--- src/rtl/ddr3_rst_pkg.sv ---
// Shared definitions for the DDR3 clock-domain reset sequencing logic.
package ddr3_rst_pkg;

    localparam int RETRY_W = 4;

    typedef enum logic [2:0] {
        PLL_RST,
        WAIT_LOCK,
        REL_PHY,
        REL_CTRL,
        RUN
    } seq_state_e;

    function automatic int cnt_width(input int max_val);
        return $clog2(max_val) + 1;
    endfunction

endpackage

--- src/rtl/lock_sync.sv ---
// Generic multi-flop synchronizer for a single asynchronous level signal.
module lock_sync #(
    parameter int SYNC_STAGES = 2
) (
    input  logic clk,
    input  logic rst,
    input  logic din,
    output logic dout
);

    logic [SYNC_STAGES-1:0] sync_q;
    logic [SYNC_STAGES-1:0] sync_d;

    always_comb begin
        sync_d = {sync_q[SYNC_STAGES-2:0], din};
    end

    always_ff @(posedge clk) begin
        if (rst) begin
            sync_q <= '0;
        end else begin
            sync_q <= sync_d;
        end
    end

    assign dout = sync_q[SYNC_STAGES-1];

endmodule

--- src/rtl/pll_reset_sequencer.sv ---
// Drives the PLL RESET pin and releases PHY/controller/user resets in order
// once the synchronized PLL lock has been stable.
//
// state     | meaning
// ----------+-----------------------------------------------------------
// PLL_RST   | pll_reset asserted, all domain resets held
// WAIT_LOCK | counting stable lock cycles, retry PLL on timeout
// REL_PHY   | PHY reset released, waiting one stage gap
// REL_CTRL  | controller reset released, waiting one stage gap
// RUN       | all resets released, ready high
module pll_reset_sequencer
    import ddr3_rst_pkg::*;
#(
    parameter int SYNC_STAGES         = 2,
    parameter int PLL_RST_CYCLES      = 16,
    parameter int LOCK_STABLE_CYCLES  = 2048,
    parameter int STAGE_GAP_CYCLES    = 64,
    parameter int LOCK_TIMEOUT_CYCLES = 65536
) (
    input  logic               clk,
    input  logic               rst,
    input  logic               lock,
    output logic               pll_reset,
    output logic               rst_phy,
    output logic               rst_ctrl,
    output logic               rst_user,
    output logic               ready,
    output logic [RETRY_W-1:0] retry_cnt
);

    localparam int TMR_MAX  = (PLL_RST_CYCLES > STAGE_GAP_CYCLES) ? PLL_RST_CYCLES : STAGE_GAP_CYCLES;
    localparam int TMR_W    = cnt_width(TMR_MAX);
    localparam int STABLE_W = cnt_width(LOCK_STABLE_CYCLES);
    localparam int TMO_W    = cnt_width(LOCK_TIMEOUT_CYCLES);

    localparam logic [TMR_W-1:0]    PLL_LOAD   = TMR_W'(PLL_RST_CYCLES - 1);
    localparam logic [TMR_W-1:0]    PLL_START  = TMR_W'(PLL_RST_CYCLES);
    localparam logic [TMR_W-1:0]    GAP_LOAD   = TMR_W'(STAGE_GAP_CYCLES - 1);
    localparam logic [STABLE_W-1:0] STABLE_TC  = STABLE_W'(LOCK_STABLE_CYCLES);
    localparam logic [TMO_W-1:0]    TMO_LAST   = TMO_W'(LOCK_TIMEOUT_CYCLES - 1);

    logic lock_s;

    lock_sync #(.SYNC_STAGES(SYNC_STAGES)) u_lock_sync (
        .clk  (clk),
        .rst  (rst),
        .din  (lock),
        .dout (lock_s)
    );

    seq_state_e          state_q, state_d;
    logic [TMR_W-1:0]    tmr_q, tmr_d;
    logic [STABLE_W-1:0] stable_q, stable_d;
    logic [TMO_W-1:0]    timeout_q, timeout_d;
    logic [RETRY_W-1:0]  retry_q, retry_d;
    logic                pll_reset_q, pll_reset_d;
    logic                rst_phy_q, rst_phy_d;
    logic                rst_ctrl_q, rst_ctrl_d;
    logic                rst_user_q, rst_user_d;
    logic                ready_q, ready_d;

    always_comb begin
        state_d   = state_q;
        tmr_d     = tmr_q;
        stable_d  = '0;
        timeout_d = '0;
        retry_d   = retry_q;

        case (state_q)
            PLL_RST: begin
                if (tmr_q == '0) begin
                    state_d = WAIT_LOCK;
                end else begin
                    tmr_d = tmr_q - TMR_W'(1);
                end
            end
            WAIT_LOCK: begin
                stable_d  = lock_s ? stable_q + STABLE_W'(1) : '0;
                timeout_d = timeout_q + TMO_W'(1);
                if (stable_q == STABLE_TC) begin
                    state_d   = REL_PHY;
                    tmr_d     = GAP_LOAD;
                    stable_d  = '0;
                    timeout_d = '0;
                // Retry period is exactly the pulse plus LOCK_TIMEOUT_CYCLES.
                end else if (timeout_q == TMO_LAST) begin
                    state_d   = PLL_RST;
                    tmr_d     = PLL_LOAD;
                    stable_d  = '0;
                    timeout_d = '0;
                    if (retry_q != '1) begin
                        retry_d = retry_q + RETRY_W'(1);
                    end
                end
            end
            REL_PHY, REL_CTRL: begin
                if (!lock_s) begin
                    state_d = WAIT_LOCK;
                end else if (tmr_q == '0) begin
                    state_d = (state_q == REL_PHY) ? REL_CTRL : RUN;
                    tmr_d   = GAP_LOAD;
                end else begin
                    tmr_d = tmr_q - TMR_W'(1);
                end
            end
            RUN: begin
                if (!lock_s) begin
                    state_d = WAIT_LOCK;
                end
            end
            default: begin
                state_d = PLL_RST;
                tmr_d   = PLL_LOAD;
            end
        endcase

        pll_reset_d = (state_d == PLL_RST);
        rst_phy_d   = !(state_d inside {REL_PHY, REL_CTRL, RUN});
        rst_ctrl_d  = !(state_d inside {REL_CTRL, RUN});
        rst_user_d  = (state_d != RUN);
        ready_d     = (state_d == RUN);
    end

    // The first pulse is timed from the first edge with rst low, hence the longer load.
    always_ff @(posedge clk) begin
        if (rst) begin
            state_q     <= PLL_RST;
            tmr_q       <= PLL_START;
            stable_q    <= '0;
            timeout_q   <= '0;
            retry_q     <= '0;
            pll_reset_q <= 1'b1;
            rst_phy_q   <= 1'b1;
            rst_ctrl_q  <= 1'b1;
            rst_user_q  <= 1'b1;
            ready_q     <= 1'b0;
        end else begin
            state_q     <= state_d;
            tmr_q       <= tmr_d;
            stable_q    <= stable_d;
            timeout_q   <= timeout_d;
            retry_q     <= retry_d;
            pll_reset_q <= pll_reset_d;
            rst_phy_q   <= rst_phy_d;
            rst_ctrl_q  <= rst_ctrl_d;
            rst_user_q  <= rst_user_d;
            ready_q     <= ready_d;
        end
    end

    assign pll_reset = pll_reset_q;
    assign rst_phy   = rst_phy_q;
    assign rst_ctrl  = rst_ctrl_q;
    assign rst_user  = rst_user_q;
    assign ready     = ready_q;
    assign retry_cnt = retry_q;

endmodule

--- config.mk ---
export PLATFORM = asap7
export DESIGN_NAME = pll_reset_sequencer
export DESIGN_NICKNAME = d
export VERILOG_FILES = /design/src/rtl/ddr3_rst_pkg.sv /design/src/rtl/lock_sync.sv /design/src/rtl/pll_reset_sequencer.sv
export SDC_FILE = /design/constraint.sdc
export NUM_CORES = 1
export LEC_CHECK = 0
export ABC_CLOCK_PERIOD_IN_PS = 340
export BUFFER_PORTS_ARGS = -buffer_cell BUFx2_ASAP7_75t_R
export CAP_MARGIN = 20
export CORE_ASPECT_RATIO = 0.6
export CORE_MARGIN = 1
export CORE_UTILIZATION = 60
export CORNER = BC
export DETAILED_ROUTE_END_ITERATION = 16
export MAX_ROUTING_LAYER = M5
export PLACE_DENSITY = 0.88
export SYNTH_ARGS = -nofsm -noshare
export SYNTH_HDL_FRONTEND = slang
export SYNTH_SLANG_ARGS = --single-unit
--- constraint.sdc ---
# times in ps, capacitances in fF
create_clock -name clk -period 340 [get_ports clk]
set_clock_uncertainty 20 [all_clocks]
set_input_delay 34 -clock clk [delete_from_list [all_inputs] [get_ports clk]]
set_output_delay 34 -clock clk [all_outputs]
set_load 5 [all_outputs]
==> results by group, run 1 <==
Outcome
  • Status: finished clean

Floorplanning
  • Placement Rows: 20
  • Chip width: 11.5 um
  • Die area: 88.4 um^2
  • Initial Util: 63.5%
  • IO Pins: 12
  • Core Box Area: 51.0 um^2
  • Die height: 7.69 um

Placement
  • Pre-CTS WS: 59.4 ps
  • PortBufs: 11
  • Placed Area: 33.7 um^2
  • Hpwl dp: 356 um
  • Dpl cells: 281
  • Gpl congestion: 0.591

Yosys
  • Cell taking the most area after synthesis: DFFHQNx1
  • Cells after Synth: 237
  • Synth Register Bits: 49
  • Yosys warning count: 1
  • Syn Area/Cell: 0.137 um^2
  • Largest cells by area after synthesis: DFFHQNx1, AND3x1, NAND2x1, AO21x1, INVx1
  • Seq/Total Area, Yosys: 44.1%
  • Share of the synthesized area in the top cell type: 44.1%
  • Post-synthesis cell type count: 32
  • Post-Syn Nets: 240
  • Mapped Area: 32.4 um^2

Drt
  • M2 WL: 227 um
  • M3 Wirelength: 197 um
  • DRT Pass-1 Iters: 3
  • M4 routed WL: 47 um
  • Drt total wl: 480 um
  • Drt via density: 7.21
  • DRC violations left: 0
  • Max Used Layer: M5
  • Antenna viol nets, final: 0
  • Initial DRC count: 77
  • Mean routed wirelength per cell: 1.64 um
  • Routed vias: 2,105

Setup path
  • CP cell instances: OR5x1 -> OR3x2 -> OR3x1 -> AND3x2 -> OA211x2
  • Setup slack, reg-to-reg: 62 ps
  • Delay of the slowest critical-path stage: 55 ps
  • Critical Path Fanout Max: 17
  • WS Path Type: reg -> reg
  • Req. time, crit path: 361 ps
  • Worst setup EP type: flop
  • CP max stage cell: DFFHQNx1
  • Startpoint Class: flop
  • Worst Path Arrival: 299 ps

Min path
  • Hold Path Class: in -> reg

Clock network
  • CTS sink count: 49
  • CTS tree: built
  • PostCTS Resize Cnt: 0
  • Post-CTS setup buffers: 0
  • Worst-path clk slew: 30 ps
  • CTS max path bufs: 2
  • Clock Latency Late Sink: 41 ps
  • CTS H-tree lvls: 2
  • CTS Buf Count: 5
  • CTS root buffer: BUFx2
  • Hold Buf Count CTS: 3

STA
  • FMAX: 3590 MHz
  • Hold Vio Cnt, Final: 0
  • Slew headroom: 83.5%
  • Post-layout min period: 278 ps
  • TNS Setup: 0 ps
  • Worst-margin pin slew: 52.9 ps
  • Final slew viol count: 0
  • Worst setup margin: 61.8 ps
  • Period utilisation layout: 81.8%
  • RSZ-0062 raised after global routing: false
  • Setup violators final: 0
  • Fin Hold WS: 6.73 ps

Cells and area
  • Footprint of the multi-input gates: 16.4 um^2
  • Final Non-Filler Cells: 292
  • Seq. cell area: 14.3 um^2
  • Cell area after layout: 34.5 um^2
  • Layout Nets: 254
  • Area Overhead vs Synth: 6.43%
  • # diodes: 0
  • Share of post-route cells with drive strength above 1: 27.4%
  • Fillers: 237

Flow run
  • # Max-Cap Violations: 0

Power
  • Power Dens Cells: 13,500 nW/um^2
  • Max VDD drop: 5270 uV
  • P_leak: 0.0210 uW

Global routing
  • Vias in the first global route: 1,781
  • Largest net degree at the start of global routing: 18
  • Congestion Overflow GR: 0
  • GR Util All Layers: 8.88%
  • First-pass GRT wire length: 783 um
==> layout by cell type, fill, tap and decap left out <==
| cell | netlist | final |
|---|---|---|
| DFFHQNx1 | 49 | 49 |
| INVx1 | 24 | 24 |
| AND3x1 | 22 | 22 |
| BUFx2 | 3 | 22 |
| NAND2x1 | 19 | 19 |
| AO21x1 | 12 | 12 |
| AND2x2 | 11 | 11 |
| OR3x1 | 10 | 10 |
| OR2x2 | 8 | 8 |
| OR4x1 | 8 | 8 |
| AND3x2 | 7 | 7 |
| OAI21x1 | 6 | 6 |
| NOR2x1 | 5 | 5 |
| AOI211x1 | 5 | 5 |
| OA21x2 | 5 | 5 |
| OA211x2 | 5 | 5 |
| AND4x1 | 4 | 4 |
| OR5x1 | 4 | 4 |
| AND2x4 | 4 | 4 |
| AND5x1 | 3 | 3 |
| XOR2x2 | 3 | 3 |
| AOI21x1 | 3 | 3 |
| AO221x1 | 3 | 3 |
| AOI221x1 | 2 | 2 |
| XNOR2x2 | 2 | 2 |
| AO32x1 | 2 | 2 |
| OR3x2 | 1 | 1 |
| NOR3x1 | 1 | 1 |
| AOI22x1 | 1 | 1 |
| AND4x2 | 1 | 1 |
==> path summary, 6_finish.rpt <==
| check | start | endpoint | cells after the start |
|---|---|---|---|
| setup reg to reg | timeout_q[0] | timeout_q[16] | 5 |
| hold / removal | lock | u_lock_sync.sync_q[0] | 4 |
| setup / recovery | timeout_q[0] | timeout_q[16] | 5 |
| hold reg to reg | u_lock_sync.sync_q[0] | u_lock_sync.sync_q[1] | 1 |
==> per-layer routing <==
metal | track usage [%] | vias to the layer above
M7 | - | -
M6 | - | 0
M5 | 1.67 | 0
M4 | 2.38 | 14
M3 | 11.0 | 118
M2 | 18.4 | 1109
M1 | - | 864
==> registers in the layout, indices dropped and copies added, names as in the netlist <==
signal	count
pll_reset	1
retry_cnt	4
rst_ctrl	1
rst_phy	1
rst_user	1
stable_q	12
state_q	3
timeout_q	17
tmr_q	7
u_lock_sync.sync_q	2
==> Yosys cell counts <==
cell type / number
NOR3x1: 1
NAND2x1: 19
AND2x2: 11
NOR2x1: 5
OAI21x1: 6
AND3x1: 22
AO221x1: 3
OR3x1: 10
INVx1: 24
AO32x1: 2
XNOR2x2: 2
OA21x2: 5
AOI221x1: 2
AO21x1: 12
OR5x1: 4
OA211x2: 5
AND2x4: 4
BUFx6f: 2
OR3x2: 1
AOI211x1: 5
BUFx3: 2
AND5x1: 3
AND3x2: 7
AND4x1: 4
AOI22x1: 1
BUFx2: 3
OR2x2: 8
XOR2x2: 3
OR4x1: 8
AOI21x1: 3
DFFHQNx1: 49
AND4x2: 1
==> area by class of cell <==
cell class / instances / share of cell area (%)
inverter: 24 / 3.04
sequential: 49 / 41.4
multi-input combinational: 157 / 47.5
tap: 40 / 3.38
timing repair buffer: 14 / 2.96
clock buffer: 8 / 1.69
==> through the flow <==
step / util (%) / power (uW)
detailed placement: 66.0 / 379
global route: 67.6 / 480
floorplan: - / 369
CTS: 67.6 / 467
finish: 67.6 / 467
global placement: 66.0 / 377
==> logic make-up (layout without fill, tap and decap cells) <==
logic type                after synthesis  count (layout)  share of synthesized area, %
DFF                                    49              49                          44.1
xor gates and xnor gates                5               5                          2.48
buffers and inverters                  31              46                          5.36
and+or+nand+nor                       108             108                          31.7
AOI/OAI and AO/OA                      44              44                          16.3
==> where the power goes <==
part	internal (uW)	total, uW	switching, uW
Combinational	50.5	111	60.2
Clock	31.2	95.2	63.9
Sequential	241	261	20.4
==> worst max-delay path: cells and delay by family, from the launching register on <==
family           cells  cell delay [ps]
AND/OR/NAND/NOR      4              166
AO/OA/AOI/OAI        1               36
flip-flops           1               55
No activity file was read; power rests on OpenSTA's default activity.
==> inputs of run 2 (changes only) <==
--- a/config.mk
+++ b/config.mk
@@ -5,7 +5,7 @@
 export SDC_FILE = /design/constraint.sdc
 export NUM_CORES = 1
 export LEC_CHECK = 0
-export ABC_CLOCK_PERIOD_IN_PS = 340
+export ABC_CLOCK_PERIOD_IN_PS = 260
 export BUFFER_PORTS_ARGS = -buffer_cell BUFx2_ASAP7_75t_R
 export CAP_MARGIN = 20
 export CORE_ASPECT_RATIO = 0.6
==> constraint.sdc (replaced) <==
# times in ps, capacitances in fF
create_clock -name clk -period 260 [get_ports clk]
set_clock_uncertainty 20 [all_clocks]
set_input_delay 26 -clock clk [delete_from_list [all_inputs] [get_ports clk]]
set_output_delay 26 -clock clk [all_outputs]
set_load 5 [all_outputs]
==> results by group, run 2 (synthesis results as in run 1) <==
Cells and area
  • Seq. cell area: 14.3 um^2
  • Largest registers: timeout_q x17, stable_q x12, tmr_q x7
  • Most frequent cells in the layout: DFFHQNx1, INVx1, AND3x1
  • Footprint of the multi-input gates: 16.4 um^2
  • Layout Nets: 265
  • Area Overhead vs Synth: 9.45%
  • Leading cell type in the layout, fill and taps excluded: DFFHQNx1
  • Most flop-heavy register: timeout_q
  • Share of post-route cells with drive strength above 1: 30.2%
  • Largest register FFs: 17
  • Cell area after layout: 35.5 um^2
  • Fillers: 262
  • # diodes: 0

Drt
  • Mean routed wirelength per cell: 1.65 um
  • DRC violations left: 0
  • Drt total wl: 499 um
  • Routed vias: 2,196
  • Initial DRC count: 98
  • Antenna viol nets, final: 0
  • DRT Pass-1 Iters: 4
  • Drt via density: 7.27

Floorplanning
  • IO Pins: 12
  • Die area: 88.4 um^2
  • Placement Rows: 20
  • Core Box Area: 51.0 um^2
  • Die height: 7.69 um
  • Chip width: 11.5 um
  • Initial Util: 63.5%

Placement
  • PortBufs: 11
  • Gpl congestion: 0.611
  • Placed Area: 34.6 um^2
  • Hpwl dp: 377 um

Setup path
  • WS Path Type: reg -> reg
  • Startpoint Class: flop
  • Worst Path Arrival: 263 ps
  • Worst setup EP type: flop
  • Req. time, crit path: 284 ps
  • Reg2reg path depth: 6
  • Critical Path Fanout Max: 10

Global routing
  • First-pass GRT wire length: 839 um
  • Largest net degree at the start of global routing: 15
  • Congestion Overflow GR: 0
  • Vias in the first global route: 1,905
  • GR Util All Layers: 9.42%

STA
  • TNS Setup: 0 ps
  • FMAX: 4190 MHz
  • Hold Vio Cnt, Final: 0
  • RSZ-0062 raised after global routing: false
  • Post-layout min period: 239 ps
  • Period utilisation layout: 91.8%
  • Worst-margin pin slew: 50.1 ps
  • Slew headroom: 84.3%
  • Setup violators final: 0
  • Final slew viol count: 0

Flow run
  • # Max-Cap Violations: 0

Clock network
  • CTS tree: built
  • CTS sink count: 49
  • CTS root buffer: BUFx2
  • Worst-path clk slew: 30 ps
  • CTS max path bufs: 2
  • CTS Buf Count: 5
  • Clock Latency Late Sink: 41 ps
  • Post-CTS setup buffers: 0
  • CTS H-tree lvls: 2

Power
  • Max VDD drop: 8190 uV
  • P_leak: 0.0224 uW
  • Power Dens Cells: 17,500 nW/um^2

Outcome
  • Status: finished clean

Min path
  • Hold path depth: 4
  • Hold Path Class: in -> reg
==> run 2: routing by layer <==
metal | GRT usage (%) | wire [um]
M3 | 11.4 | 203
M2 | 19.9 | 221
M5 | 1.62 | 6
M4 | 2.56 | 67
M6 | - | 0
M7 | - | 0
==> run 2: power breakdown <==
| group | leakage (uW) | internal (uW) | switching [uW] |
|---|---|---|---|
| Sequential | 0.00786 | 315 | 18.3 |
| Clock | 0.000348 | 40.4 | 84.5 |
| Combinational | 0.0142 | 74.4 | 89.0 |
==> run 2: path summary, 6_finish.rpt <==
path,from,end,slack (ps)
max reg2reg,timeout_q[8],timeout_q[1],21
max,timeout_q[8],timeout_q[1],21
min reg2reg,u_lock_sync.sync_q[0],u_lock_sync.sync_q[1],15
min,rst,retry_cnt[3],4
==> run 2: layout make-up <==
cell class	instances	share of cell area, %
clock buffers	7	1.56
multi-input cells	157	46.2
well taps	40	3.29
repair buffers	25	5.72
flip-flops and latches	49	40.3
inverters	24	2.96
==> run 2: through the flow <==
step	cells	setup slack, ps	hold slack (ps)	total power (uW)	util, %
global placement	291	24.2	13.3	504	67.8
floorplan	237	12.4	8.15	483	-
finish	302	21.4	3.92	621	69.5
global route	302	14.3	5.57	638	69.5
detailed placement	291	20.7	13.3	505	67.8
CTS	302	22.0	4.79	622	69.5
==> run 2: critical path: stages (launching register included) <==
cell and delay (ps):
DFFHQNx1 50, OR4x1 34, OR3x2 34, OR3x1 39
AND3x2 30, BUFx6f 20, AND2x4 15
==> run 2: what timing repair did <==
item                       4_1_cts  5_1_grt
hold endpoints to repair         8        0
gates resized for setup          0        0
setup endpoints to repair        0        0
hold buffers                     4        0
